<file path="src/rtl/mrsc_pkg.sv">
// mrsc_pkg: constants and helpers shared by the MRSC encoder and decoder.
//
// The 16-bit data word is viewed as a 4x4 bit matrix. Row i occupies four
// data bits; each row splits into a high pair [3:2] and a low pair [1:0].
// The 16 check bits hold four 2-bit row sums (DI) in the upper byte and
// four 2-bit cross-row XOR pairs (XA/XB) in the lower byte.
package mrsc_pkg;

  localparam int MRSC_DATA_W  = 16;
  localparam int MRSC_CHECK_W = 16;
  localparam int MRSC_CODE_W  = 32;
  localparam int MRSC_ROWS    = 4;
  localparam int MRSC_ROW_W   = 4;

  // Row positions inside the data word (LSB of each 4-bit row).
  localparam int ROW1_LSB = 12;
  localparam int ROW2_LSB = 8;
  localparam int ROW3_LSB = 4;
  localparam int ROW4_LSB = 0;

  // Check field offsets (LSB of each 2-bit field inside check[15:0]).
  localparam int DI1_LSB  = 14;
  localparam int DI2_LSB  = 12;
  localparam int DI3_LSB  = 10;
  localparam int DI4_LSB  = 8;
  localparam int XA13_LSB = 6;
  localparam int XB13_LSB = 4;
  localparam int XA24_LSB = 2;
  localparam int XB24_LSB = 0;

  // Data sits above the checks in the codeword.
  localparam int CODE_DATA_LSB = MRSC_CHECK_W;

  // 2-bit sum modulo 4: the carry out of the pair addition is dropped so
  // that every DI field stays exactly two bits wide.
  function automatic logic [1:0] mod4_sum(input logic [1:0] a,
                                          input logic [1:0] b);
    logic [2:0] full;
    full = {1'b0, a} + {1'b0, b};
    return full[1:0];
  endfunction

  // Decimal-integrity value of one 4-bit row: high pair plus low pair.
  function automatic logic [1:0] row_di(input logic [MRSC_ROW_W-1:0] row);
    return mod4_sum(row[3:2], row[1:0]);
  endfunction

endpackage

</file>
<file path="src/rtl/mrsc_check_gen.sv">
// mrsc_check_gen: purely combinational MRSC check-bit generator.
//
// Ports:
//   in_word [15:0]  data word, rows R1..R4 from MSB nibble down
//   check   [15:0]  {DI_1, DI_2, DI_3, DI_4, XA_1_3, XB_1_3, XA_2_4, XB_2_4}
//
// The decoder feeds the stored data half through this same block and
// compares against the stored check half to form a syndrome, so the field
// layout here is the single source of truth for both directions.
module mrsc_check_gen
  import mrsc_pkg::*;
(
  input  logic [MRSC_DATA_W-1:0]  in_word,
  output logic [MRSC_CHECK_W-1:0] check
);

  logic [MRSC_ROW_W-1:0] row1;
  logic [MRSC_ROW_W-1:0] row2;
  logic [MRSC_ROW_W-1:0] row3;
  logic [MRSC_ROW_W-1:0] row4;

  assign row1 = in_word[ROW1_LSB +: MRSC_ROW_W];
  assign row2 = in_word[ROW2_LSB +: MRSC_ROW_W];
  assign row3 = in_word[ROW3_LSB +: MRSC_ROW_W];
  assign row4 = in_word[ROW4_LSB +: MRSC_ROW_W];

  // Row sums form check column 2 of the matrix view.
  assign check[DI1_LSB +: 2] = row_di(row1);
  assign check[DI2_LSB +: 2] = row_di(row2);
  assign check[DI3_LSB +: 2] = row_di(row3);
  assign check[DI4_LSB +: 2] = row_di(row4);

  // Cross-row XORs pair row 1 with row 3 and row 2 with row 4, separately
  // for the high (A) and low (B) halves of each row.
  assign check[XA13_LSB +: 2] = row1[3:2] ^ row3[3:2];
  assign check[XB13_LSB +: 2] = row1[1:0] ^ row3[1:0];
  assign check[XA24_LSB +: 2] = row2[3:2] ^ row4[3:2];
  assign check[XB24_LSB +: 2] = row2[1:0] ^ row4[1:0];

endmodule

</file>
<file path="src/rtl/mrsc_encoder.sv">
// mrsc_encoder: registered MRSC encoder for 16-bit memory words.
//
// Ports:
//   clk           system clock, rising edge
//   rst           synchronous active-high reset; clears codeword and valid
//   in_valid      in_word is valid this cycle
//   in_word[15:0] data word to encode
//   out_valid     encoded_word holds a fresh codeword (one cycle after input)
//   encoded_word[31:0] {in_word, check[15:0]}
//
// Single-cycle latency, one word per cycle, no backpressure. The codeword
// register only loads on a valid input, so it holds the last codeword
// through idle cycles. A word presented during reset is dropped.
module mrsc_encoder
  import mrsc_pkg::*;
(
  input  logic                   clk,
  input  logic                   rst,
  input  logic                   in_valid,
  input  logic [MRSC_DATA_W-1:0] in_word,
  output logic                   out_valid,
  output logic [MRSC_CODE_W-1:0] encoded_word
);

  logic [MRSC_CHECK_W-1:0] check_p0;
  logic [MRSC_CODE_W-1:0]  code_p0;
  logic [MRSC_CODE_W-1:0]  code_p1;
  logic                    vld_p1;

  mrsc_check_gen u_check_gen (
    .in_word (in_word),
    .check   (check_p0)
  );

  assign code_p0 = {in_word, check_p0};

  // ---- stage p0 -> p1: output register ----
  // The codeword is cleared on reset as well, so every output bit is
  // defined from the first reset onward.
  always_ff @(posedge clk) begin
    if (rst) begin
      vld_p1  <= 1'b0;
      code_p1 <= '0;
    end else begin
      vld_p1 <= in_valid;
      if (in_valid) begin
        code_p1 <= code_p0;
      end
    end
  end

  assign out_valid    = vld_p1;
  assign encoded_word = code_p1;

endmodule

</file>
<file path="config.mk">
export PLATFORM = ihp-sg13g2
export DESIGN_NAME = mrsc_encoder
export DESIGN_NICKNAME = d
export VERILOG_FILES = /design/src/rtl/mrsc_pkg.sv /design/src/rtl/mrsc_check_gen.sv /design/src/rtl/mrsc_encoder.sv
export SDC_FILE = /design/constraint.sdc
export NUM_CORES = 1
export LEC_CHECK = 0
export BUFFER_PORTS_ARGS = -buffer_cell sg13g2_buf_2
export CORE_MARGIN = 22
export CORE_UTILIZATION = 32
export CTS_BUF_LIST = sg13g2_buf_8 sg13g2_buf_16
export DETAILED_ROUTE_END_ITERATION = 10
export PLACE_DENSITY_LB_ADDON = 0.3
export SETUP_SLACK_MARGIN = 0.15
export SLEW_MARGIN = 10
export SYNTH_ARGS = -nofsm -noshare
export SYNTH_HDL_FRONTEND = slang
export SYNTH_SLANG_ARGS = --single-unit
</file>
<file path="constraint.sdc">
create_clock -name clk -period 0.88 [get_ports clk]
set_clock_uncertainty 0.2 [all_clocks]
set_input_delay 0.088 -clock clk [delete_from_list [all_inputs] [get_ports clk]]
set_output_delay 0.088 -clock clk [all_outputs]
set_load 0.005 [all_outputs]
</file>
---- Word level (Yosys, flattened, before mapping) ----
Cells that the tools add are included.
Widths: inputs -> output; s select.
word-level totals
  word-level logic and storage cells ...... 10
  bits of input ports ..................... 19
  flip-flop bits (word level) ............. 33
  output and inout port bits .............. 33
operators by class
  add/subtract/negate cells ............... 4
  bitwise gates (word level) .............. 4
operators with widths
  operator     count
  $add 2x2->2  4
  $xor 2x2->2  4

---- Longest topological paths before layout ----
Gate-level depths: netlist (run 1).
  depth in word-level cells ............... 1
  depth in mapped cells ................... 5
  mapped depth without buffers ............ 3

---- Cells and area by module ----
Synthesis (run 1) repeated with hierarchy kept, for this count alone.
unflattened totals
  cells, all modules ...................... 166
  area, all modules ....................... 3131.7 µm²
by module, submodules not included
  module          instances  area an instance (µm²)  sequential area each (µm²)  cells an instance
  mrsc_encoder    1          2812.3                  1616.6                      142
  mrsc_check_gen  1          319.3                   0.0                         24

---- Least setup slack after synthesis (run 1) ----
Ideal clock, no wire load.
  path type ............................... in2reg
  start ................................... input in_word[9]
  end ..................................... register code_p1[13], in the netlist encoded_word[13]
  required time ........................... 0.560 ns
  arrival time ............................ 0.387 ns
  buffers on the path ..................... 0
  stages .................................. 3
  setup time .............................. 0.120 ns
  path slack .............................. 0.172 ns
  path through ............................ xnor2_1 -> nor4_1 -> nand3b_1
between the ends
  longest elaborated chain between the ends .. 1
RTL lines
  what                  RTL line            RTL
  from (decl)           mrsc_encoder.sv:20  input logic [MRSC_DATA_W-1:0] in_word,
  $add 2x2->2           mrsc_pkg.sv:39      full = {1'b0, a} + {1'b0, b};
  to (signal assigned)  mrsc_encoder.sv:47  code_p1 <= code_p0;
  to (decl)             mrsc_encoder.sv:27  logic [MRSC_CODE_W-1:0] code_p1;
No other way between the ends.
A chain may end at the register's enable or synchronous reset.

---- Worst setup path after layout (run 1) ----
  start ................................... register code_p1[13], in the netlist encoded_word[13]
  end ..................................... output encoded_word[13]
RTL lines
  what       RTL line            RTL
  to (decl)  mrsc_encoder.sv:22  output logic [MRSC_CODE_W-1:0] encoded_word
No word-level cell between the ends.

==> results of run 1 <==
[cells in the mapped netlist]
master	instances
dfrbpq_1	33
nand2_1	32
a21oi_1	25
nor2_1	15
xor2_1	12
nand3_1	8
nor2b_1	8
and2_1	4
nand3b_1	4
nor4_1	4
xnor2_1	4
buf_4	3
buf_8	3
nor3_1	3
buf_2	2
nor2b_2	2
buf_16	1
inv_1	1
inv_4	1
tiehi	1
[logic make-up after synthesis]
| logic type | synth area share [%] |
|---|---|
| AO/OA/AOI/OAI | 7.697 |
| XOR/XNOR | 7.882 |
| buffers and inverters | 6.589 |
| flip-flops | 54.86 |
| other | 0.2463 |
| AND/OR/NAND/NOR | 22.72 |
[worst paths after layout]
kind,from,endpoint,depth (start not counted)
worst min register to register,encoded_word[20]$_SDFFE_PP0P_,encoded_word[20]$_SDFFE_PP0P_,2
worst max-delay path,encoded_word[13]$_SDFFE_PP0P_,encoded_word[13],1
worst min-delay path,in_word[10],encoded_word[26]$_SDFFE_PP0P_,3
worst max register to register,encoded_word[9]$_SDFFE_PP0P_,encoded_word[9]$_SDFFE_PP0P_,3
[per-layer routing]
metal / wire length, um / vias up / track usage [%] / part of all wire [%]
Metal5: 0 / - / 0 / 0
Metal4: 19 / 0 / 0 / 0.29
Metal3: 2715 / 8 / 6.837 / 42
Metal2: 3782 / 612 / 13.08 / 58
Metal1: - / 787 / - / -
[power groups by stage]
stage          sequential, mW  clock [mW]  combinational, mW
2_1_floorplan            2.18           0              0.180
3_3_place_gp             2.18           0              0.357
3_5_place_dp             2.18           0              0.360
4_1_cts                  2.17        1.24              0.378
5_1_grt                  2.18        1.30              0.447
6_report                 2.17        1.21              0.399
[placed cells by master (no fill, tap or decap), types with 9 or more instances in the layout]
| cell type | instances |
|---|---|
| buf_8 | 15 |
| dfrbpq_2 | 9 |
| buf_2 | 57 |
| buf_1 | 25 |
| nor2_1 | 11 |
| xor2_1 | 12 |
| tiehi | 33 |
| nand2_1 | 30 |
| dfrbpq_1 | 24 |
| a21oi_1 | 19 |
[what timing repair did]
item	in CTS	in global routing
hold endpoints to repair	21	12
resized for setup	3	28
endpoints found under the setup margin	22	52
setup buffers	13	2
pin swaps	0	12
[stage by stage]
step | setup WS [ps] | instances
detailed placement | 0.8379 | 263
CTS | 134.1 | 292
global route | 120.4 | 294
finish | 154.6 | 294
global placement | 22.56 | 263
floorplan | 172.3 | 198
[final cells by class]
cell class / instances / area, um2 / area share, %
tie cells: 33 / 239.5 / 5.699
multi-input cells: 121 / 1208 / 28.76
clock buffers: 9 / 212.3 / 5.052
repair buffers: 89 / 854.6 / 20.34
clock inverters: 7 / 38.10 / 0.9067
flip-flops and latches: 33 / 1633 / 38.86
inverters: 2 / 16.33 / 0.3886
[sequential cells by signal, summed over array words and instances, names as in the netlist]
register      flops
out_valid         1
encoded_word     32
==> impl_metrics.tcl, run 1 <==
set metrics [dict create \
    cts-root-buf "buf_8" \
    start_util_pct 32.64 \
    ys_seq_elements 33 \
    gr-usage-all-layers_pct 4.783 \
    rows 25 \
    area_growth_pct 42.61 \
    coreArea_um2 9027 \
    cts.htree.levels 3 \
    grt_pass1_vias 1489 \
    antenna_found_initial 0 \
    grt_max_degree 9 \
    final_antenna_net_count 0 \
    cp_top_family "flip-flops" \
    tightest_slew_ps 135.2 \
    cp_slowest_stage_delay_ps 190 \
    clk_latency_ps 170 \
    fin_crit_ps 725.4 \
    synth.avg_cell_area_um2 17.75 \
    endpoint_kind "output port" \
    syn_area_um2 2947 \
    ir_worst_vdd_mv 19.88 \
    clockBufferDepth 2 \
    ys_seq_area_share_pct 54.86 \
    fmax_mhz 1379 \
    place_area_um2 3736 \
    leakagePower_nw 322.8 \
    cp_max_fo 2 \
    clkTransAtPathRegs_ps 30 \
    finalSetupTns_ps 0 \
    num_io_pins 52 \
    port_buffers 51 \
    synthCells 166 \
    cts_tree "done" \
    powerDensity_nw_per_um2 901.3 \
    finalSetupViolCount 0 \
    finalMaxSlewViolations 0 \
    grt_pass1_wl_um 9770 \
    wl_per_cell_um 22.16 \
    drv_fanout 0 \
    cp-start-kind "register" \
    hold_class "input port to register" \
    dp_hpwl_um 5139 \
    diodes 0 \
    utilization_pct 46.55 \
    drt_wl_total_um 6516 \
    final_area_um2 4202 \
    gr-total-overflow 0 \
    status "complete, but fails checks" \
    p_comb_share_pct 10.5 \
    worst_path_max_delay_cell "dfrbpq_2" \
    fin_crit_sh_pct 82.43 \
    die_area_um2 19590 \
    crit_type "register to output port" \
    yosys.area.top_type "dfrbpq_1" \
    drc 0 \
    die_h_um 140.0 \
    hold_viol_final 19 \
    pwr-share-seq_pct 57.4 \
    clock_power_share_pct 32.1 \
    swShare_pct 17.53 \
    rsz0062_at_grt "true" \
    final_layout_size_suffix_gt1_share_pct 35.03 \
    vias 1407 \
    cts_buffers 9 \
    cp.required_ps 590 \
    tap_cells 0 \
    intPower_mw 3.123 \
    via_per_inst 4.786 \
    path_cells "buf_2" \
    p_switching_mw 0.6640 \
    drtIter0Drc 72 \
    cap_violations 0 \
    yosysTopAreaCellShare_pct 54.86 \
    cts.sinks 33 \
    synth_area_leaders "dfrbpq_1, nand2_1, a21oi_1, xor2_1, nor2_1" \
    ys_warn_count 1 \
    gp_congestion 0.5244 \
    dr.pass1.iters 4 \
    max_slew_margin_pct 94.61 \
    worstPathBufferInverterCount 1 \
    num-fill-cells 564 \
    violations "hold timing" \
    hold_slack_ps -80.40 \
    power_mw 3.787 \
    fin_nets 308 \
    rrSetupSlack_ps 170 \
    worstPathArrival_ps 440 \
    ys_types 20 \
    die_w_um 140.0 \
]
Note: power is estimated with default switching activity, not from simulation.
==> run 2, diff against run 1 <==
--- a/config.mk
+++ b/config.mk
@@ -5,6 +5,7 @@
 export SDC_FILE = /design/constraint.sdc
 export NUM_CORES = 1
 export LEC_CHECK = 0
+export ABC_AREA = 1
 export BUFFER_PORTS_ARGS = -buffer_cell sg13g2_buf_2
 export CORE_MARGIN = 22
 export CORE_UTILIZATION = 32
==> constraint.sdc (replaced) <==
create_clock -name clk -period 0.8 [get_ports clk]
set_clock_uncertainty 0.2 [all_clocks]
set_input_delay 0.08 -clock clk [delete_from_list [all_inputs] [get_ports clk]]
set_output_delay 0.08 -clock clk [all_outputs]
set_load 0.005 [all_outputs]
==> run 2 against run 1 <==
Effect of this change:
- the flow still finishes with violations (hold timing)
- sequential power rose by 10%
- die area rose by 2.4%
- via count rose by 7.1%
- clock power rose by 12%
- global-route usage rose by 0.059 points
- critical path type unchanged
- largest cell class unchanged
- largest power group unchanged
==> impl_metrics.tcl, run 2 <==
set metrics [dict create \
    num_io_pins 52 \
    grt_max_degree 9 \
    dp_hpwl_um 5155 \
    wl_per_cell_um 21.82 \
    hold_slack_ps -120.3 \
    power_mw 4.231 \
    rows 25 \
    diodes 0 \
    fin_crit_sh_pct 90.10 \
    finalMaxSlewViolations 0 \
    finalSetupTns_ps 0 \
    drtIter0Drc 102 \
    synth_compound_area_share_pct 10.82 \
    synth.avg_cell_area_um2 16.67 \
    cts-root-buf "buf_8" \
    vias 1507 \
    cp_num_cells 1 \
    leakagePower_nw 315.4 \
    rrSetupSlack_ps 90 \
    utilization_pct 49.46 \
    powerDensity_nw_per_um2 929.1 \
    yosysTopAreaCellShare_pct 53.01 \
    clkTransAtPathRegs_ps 30 \
    clk_latency_ps 170 \
    ys_types 20 \
    path_cells "buf_2" \
    gr-total-overflow 0 \
    mostFrequentLayoutCells "buf_2, nand2_1, tiehi" \
    cp-start-kind "register" \
    max_slew_margin_pct 91.01 \
    reg2reg_depth 3 \
    cp.required_ps 520 \
    drv_fanout 0 \
    tap_cells 0 \
    synth_comb_area_leader "simple AND/OR/NAND/NOR gates" \
    via_per_inst 4.754 \
    drt_wl_total_um 6916 \
    status "complete, but fails checks" \
    worstPathBufferInverterCount 1 \
    cp_slowest_stage_delay_ps 190 \
    area_growth_pct 49.32 \
    tightest_slew_ps 225.5 \
    die_area_um2 20060 \
    clockBufferDepth 2 \
    yosys.area.top_type "dfrbpq_1" \
    endpoint_kind "output port" \
    cts.htree.levels 3 \
    num-fill-cells 583 \
    finalSetupViolCount 0 \
    ys_seq_area_share_pct 53.01 \
    fin_nets 331 \
    rsz0062_at_grt "true" \
    crit_type "register to output port" \
    hold_viol_final 22 \
    start_util_pct 33.12 \
    cts_tree "done" \
    synthMuxAreaShare_pct 0 \
    port_buffers 51 \
    hold_class "input port to register" \
    syn_area_um2 3050 \
    grt_pass1_vias 1612 \
    worst_path_max_delay_cell "dfrbpq_2" \
    startpoint "encoded_word[11]$_SDFFE_PP0P_" \
    cp_max_fo 2 \
    cts.sinks 33 \
    synthSimpleGateAreaFrac_pct 21.71 \
    dr.pass1.iters 4 \
    coreArea_um2 9208 \
    fin_crit_ps 720.8 \
    largest_reg_flops 32 \
    gr-usage-all-layers_pct 4.842 \
    ir_worst_vdd_mv 9.542 \
    final_antenna_net_count 0 \
    cts_buffers 9 \
    r2r_end "encoded_word[23]$_SDFFE_PP0P_" \
    ys_seq_elements 33 \
    reg2reg_from "encoded_word[23]$_SDFFE_PP0P_" \
    cap_violations 0 \
    cp_top_family "flip-flops" \
    grt_pass1_wl_um 10250 \
    final_layout_size_suffix_gt1_share_pct 41.01 \
    worstPathArrival_ps 440 \
    die_w_um 141.6 \
    yosys-top-cells-count "nand2_1, dfrbpq_1, a21oi_1, xor2_1" \
    final_common_cell "buf_2" \
    synth_area_leaders "dfrbpq_1, nand2_1, a21oi_1, xor2_1, buf_8" \
    die_h_um 141.6 \
    synth_xor_area_share_pct 7.139 \
    ys_warn_count 1 \
    violations "hold timing" \
    drc 0 \
    synth-main-ff-cell "dfrbpq_1" \
    yosys.cell_count.top_type "nand2_1" \
    fmax_mhz 1387 \
    synthCells 183 \
    gp_congestion 0.4965 \
    critPathCapture "encoded_word[11]" \
    antenna_found_initial 0 \
]
## run 2: cell type report
type	instances	area, um2	share of cell area [%]
sequential	33	1637	35.94
clock inverter	7	38.10	0.8367
clock buffer	9	212.3	4.661
inverter	4	50.80	1.116
tie	33	239.5	5.259
timing repair buffer	96	1007	22.11
multi-input combinational	135	1370	30.08
## run 2: stage by stage
stage	setup slack (ps)	instance area, um2	std cells
3_5_place_dp	-93.23	3856	279
4_1_cts	66.32	4347	316
6_report	79.20	4554	317
2_1_floorplan	36.60	3328	215
5_1_grt	47.74	4554	317
3_3_place_gp	-84.40	3856	279
## run 2: layer usage
layer	GRT usage [%]	share of wire, %	wire, um	vias to the layer above
Metal1	-	-	-	840
Metal2	12.98	59	4104	651
Metal3	6.988	39	2672	16
Metal4	0.1891	2.0	139	0
Metal5	0	0	0	-
## run 2: how the worst min path moves through the flow
stage,from,end,cells past startpoint,slack (ps)
after floorplan,in_word[6],encoded_word[22]$_SDFFE_PP0P_,2,-10
after global placement,rst,encoded_word[14]$_SDFFE_PP0P_,2,60
after detailed placement,rst,encoded_word[14]$_SDFFE_PP0P_,2,60
final,rst,encoded_word[14]$_SDFFE_PP0P_,2,-120
after CTS,rst,encoded_word[14]$_SDFFE_PP0P_,2,-120
after global routing,rst,encoded_word[14]$_SDFFE_PP0P_,2,-110
## run 2: timing repair
| action | CTS | global route |
|---|---|---|
| gates resized for setup | 18 | 45 |
| setup buffers | 21 | 1 |
| pin swaps | 24 | 17 |
| hold endpoints to repair | 26 | 18 |
| setup endpoints to repair | 58 | 65 |
## run 2: power breakdown
| part | switching (mW) | total (mW) | internal (mW) |
|---|---|---|---|
| Combinational | 0.243 | 0.491 | 0.248 |
| Clock | 0.501 | 1.35 | 0.851 |
| Sequential | 0.0287 | 2.39 | 2.36 |
## run 2: cell families (layout without fill, tap and decap cells)
logic type                count (synthesis)  after routing
and+or+nand+nor                          87             87
AOI/OAI and AO/OA                        33             33
DFF                                      33             33
xor gates and xnor gates                 15             15
buffers and inverters                    14            116
other                                     1             33
==> run 3, diff against run 2 <==
--- a/config.mk
+++ b/config.mk
@@ -8,7 +8,7 @@
 export ABC_AREA = 1
 export BUFFER_PORTS_ARGS = -buffer_cell sg13g2_buf_2
 export CORE_MARGIN = 22
-export CORE_UTILIZATION = 32
+export CORE_UTILIZATION = 40
 export CTS_BUF_LIST = sg13g2_buf_8 sg13g2_buf_16
 export DETAILED_ROUTE_END_ITERATION = 10
 export PLACE_DENSITY_LB_ADDON = 0.3
==> constraint.sdc (replaced) <==
create_clock -name clk -period 0.8 [get_ports clk]
set_clock_uncertainty 0.2 [all_clocks]
set_input_delay 0.04 -clock clk [delete_from_list [all_inputs] [get_ports clk]]
set_output_delay 0.04 -clock clk [all_outputs]
set_load 0.005 [all_outputs]
==> run 3 against run 2 <==
Effect of this change:
- first-iteration DRC count decreased by 74%
- sequential share of layout area increased by 2.1 points
- global-route usage increased by 0.36 points
- largest cell class unchanged
- the run still ends with hold timing unresolved
- highest routed layer unchanged
==> impl_metrics.tcl, run 3 (synthesis gave the netlist of run 2 again) <==
set metrics [dict create \
    coreArea_um2 7225 \
    die_h_um 131.3 \
    hold_viol_final 32 \
    rows 22 \
    startpoint "encoded_word[9]$_SDFFE_PP0P_" \
    place_area_um2 3861 \
    cts-root-buf "buf_8" \
    tightest_slew_ps 101.8 \
    rsz0062_at_grt "true" \
    hold_class "input port to register" \
    clkTransAtPathRegs_ps 30 \
    diodes 0 \
    cts_setup_buffers 0 \
    cts.sinks 33 \
    drt_wl_total_um 6205 \
    intPower_mw 3.449 \
    finalMaxSlewViolations 0 \
    powerDensity_nw_per_um2 961.2 \
    cp.required_ps 640 \
    cts_buffers 9 \
    dp_hpwl_um 4844 \
    fin_crit_ps 699.1 \
    num_io_pins 52 \
    port_buffers 51 \
    cp_max_fo 2 \
    fin_cells 291 \
    ir_worst_vdd_mv 11.26 \
    clk_latency_ps 170 \
    path_cells "nand2_2 -> nand2_2 -> nor2b_1 -> nor2b_1" \
    die_area_um2 17240 \
    dr.pass1.iters 4 \
    rrSetupSlack_ps 100 \
    antenna_found_initial 0 \
    layout_setup_ws_ps 100.9 \
    drc 0 \
    crit_type "register to register" \
    grt_max_degree 9 \
    min_from "in_word[6]" \
    gp_congestion 0.5079 \
    p_switching_mw 0.7352 \
    clock_power_share_pct 31.8 \
    area_growth_pct 42.71 \
    cts_tree "done" \
    final_antenna_net_count 0 \
    utilization_pct 60.25 \
    cts.htree.levels 3 \
    drtIter0Drc 27 \
    p_comb_share_pct 10.7 \
    grt_pass1_wl_um 9612 \
    swShare_pct 17.57 \
    final_area_um2 4353 \
    cp-start-kind "register" \
    max_slew_margin_pct 95.94 \
    tap_cells 0 \
    leakagePower_nw 212.2 \
    pwr-share-seq_pct 57.5 \
    drv_fanout 0 \
    mostFrequentLayoutCells "buf_2, nand2_1, tiehi" \
    final_layout_size_suffix_gt1_share_pct 46.05 \
    die_w_um 131.3 \
    fin_nets 305 \
    fmax_mhz 1430 \
    reg2reg_from "encoded_word[9]$_SDFFE_PP0P_" \
    worst_path_max_delay_cell "dfrbpq_2" \
    status "complete, but fails checks" \
    wl_per_cell_um 21.32 \
    grt_pass1_vias 1553 \
    gr-total-overflow 0 \
    finalSetupViolCount 0 \
    clockBufferDepth 2 \
    worstPathArrival_ps 540 \
    start_util_pct 42.21 \
    hold_slack_ps -126.9 \
    cap_violations 0 \
    finalSetupTns_ps 0 \
    place_ws_ps -57.75 \
    power_mw 4.184 \
    violations "hold timing" \
    fin_crit_sh_pct 87.39 \
    vias 1403 \
    via_per_inst 4.821 \
    cp_slowest_stage_delay_ps 200 \
    endpoint_kind "register" \
    final_common_cell "buf_2" \
    gr-usage-all-layers_pct 5.197 \
    largest_reg_flops 32 \
    placed_cells 275 \
]
-- run 3: changes by cell type in the layout (fill, tap and decap cells not counted), sizes merged --
cell	previous run	this run
buf	105	79
-- run 3: layout make-up --
type / instances / area, um2
clock buffer: 9 / 212.3
clock inverter: 7 / 38.10
fill: 390 / 2872
inverter: 4 / 34.47
multi-input combinational: 135 / 1350
sequential: 33 / 1655
tie: 33 / 239.5
timing repair buffer: 70 / 823.7
-- run 3: per-layer routing --
layer   wire [um]  up-vias  global-route usage [%]
Metal5          0        -                       0
Metal4         54        0                       0
Metal3       2714       13                   8.347
Metal2       3436      601                   12.99
Metal1          -      789                       -
-- run 3: power groups by stage --
stage,clock network (mW),logic (mW),registers (mW)
6_report,1.33,0.446,2.41
5_1_grt,1.43,0.495,2.41
4_1_cts,1.36,0.408,2.38
3_5_place_dp,0,0.404,2.40
3_3_place_gp,0,0.400,2.40
2_1_floorplan,0,0.216,2.39
-- run 3: what timing repair did --
| action | 4_1_cts | 5_1_grt |
|---|---|---|
| endpoints found under the setup margin | 48 | 61 |
| pin swaps | 7 | 6 |
| gates cloned | 0 | 0 |
| hold endpoints to repair | 32 | 31 |
| gates resized for setup | 6 | 54 |
-- run 3: worst max-delay path, delay by kind of cell (launching register included) --
kind / cells / cell delay (ps)
flip-flops: 1 / 200
AND/OR/NAND/NOR: 4 / 170
-- run 3: worst paths after layout --
| kind | cells past startpoint | endpoint |
|---|---|---|
| worst max-delay path | 4 | encoded_word[9]$_SDFFE_PP0P_ |
| worst min-delay path | 3 | encoded_word[22]$_SDFFE_PP0P_ |
| worst max register to register | 4 | encoded_word[9]$_SDFFE_PP0P_ |
| worst min register to register | 2 | encoded_word[20]$_SDFFE_PP0P_ |
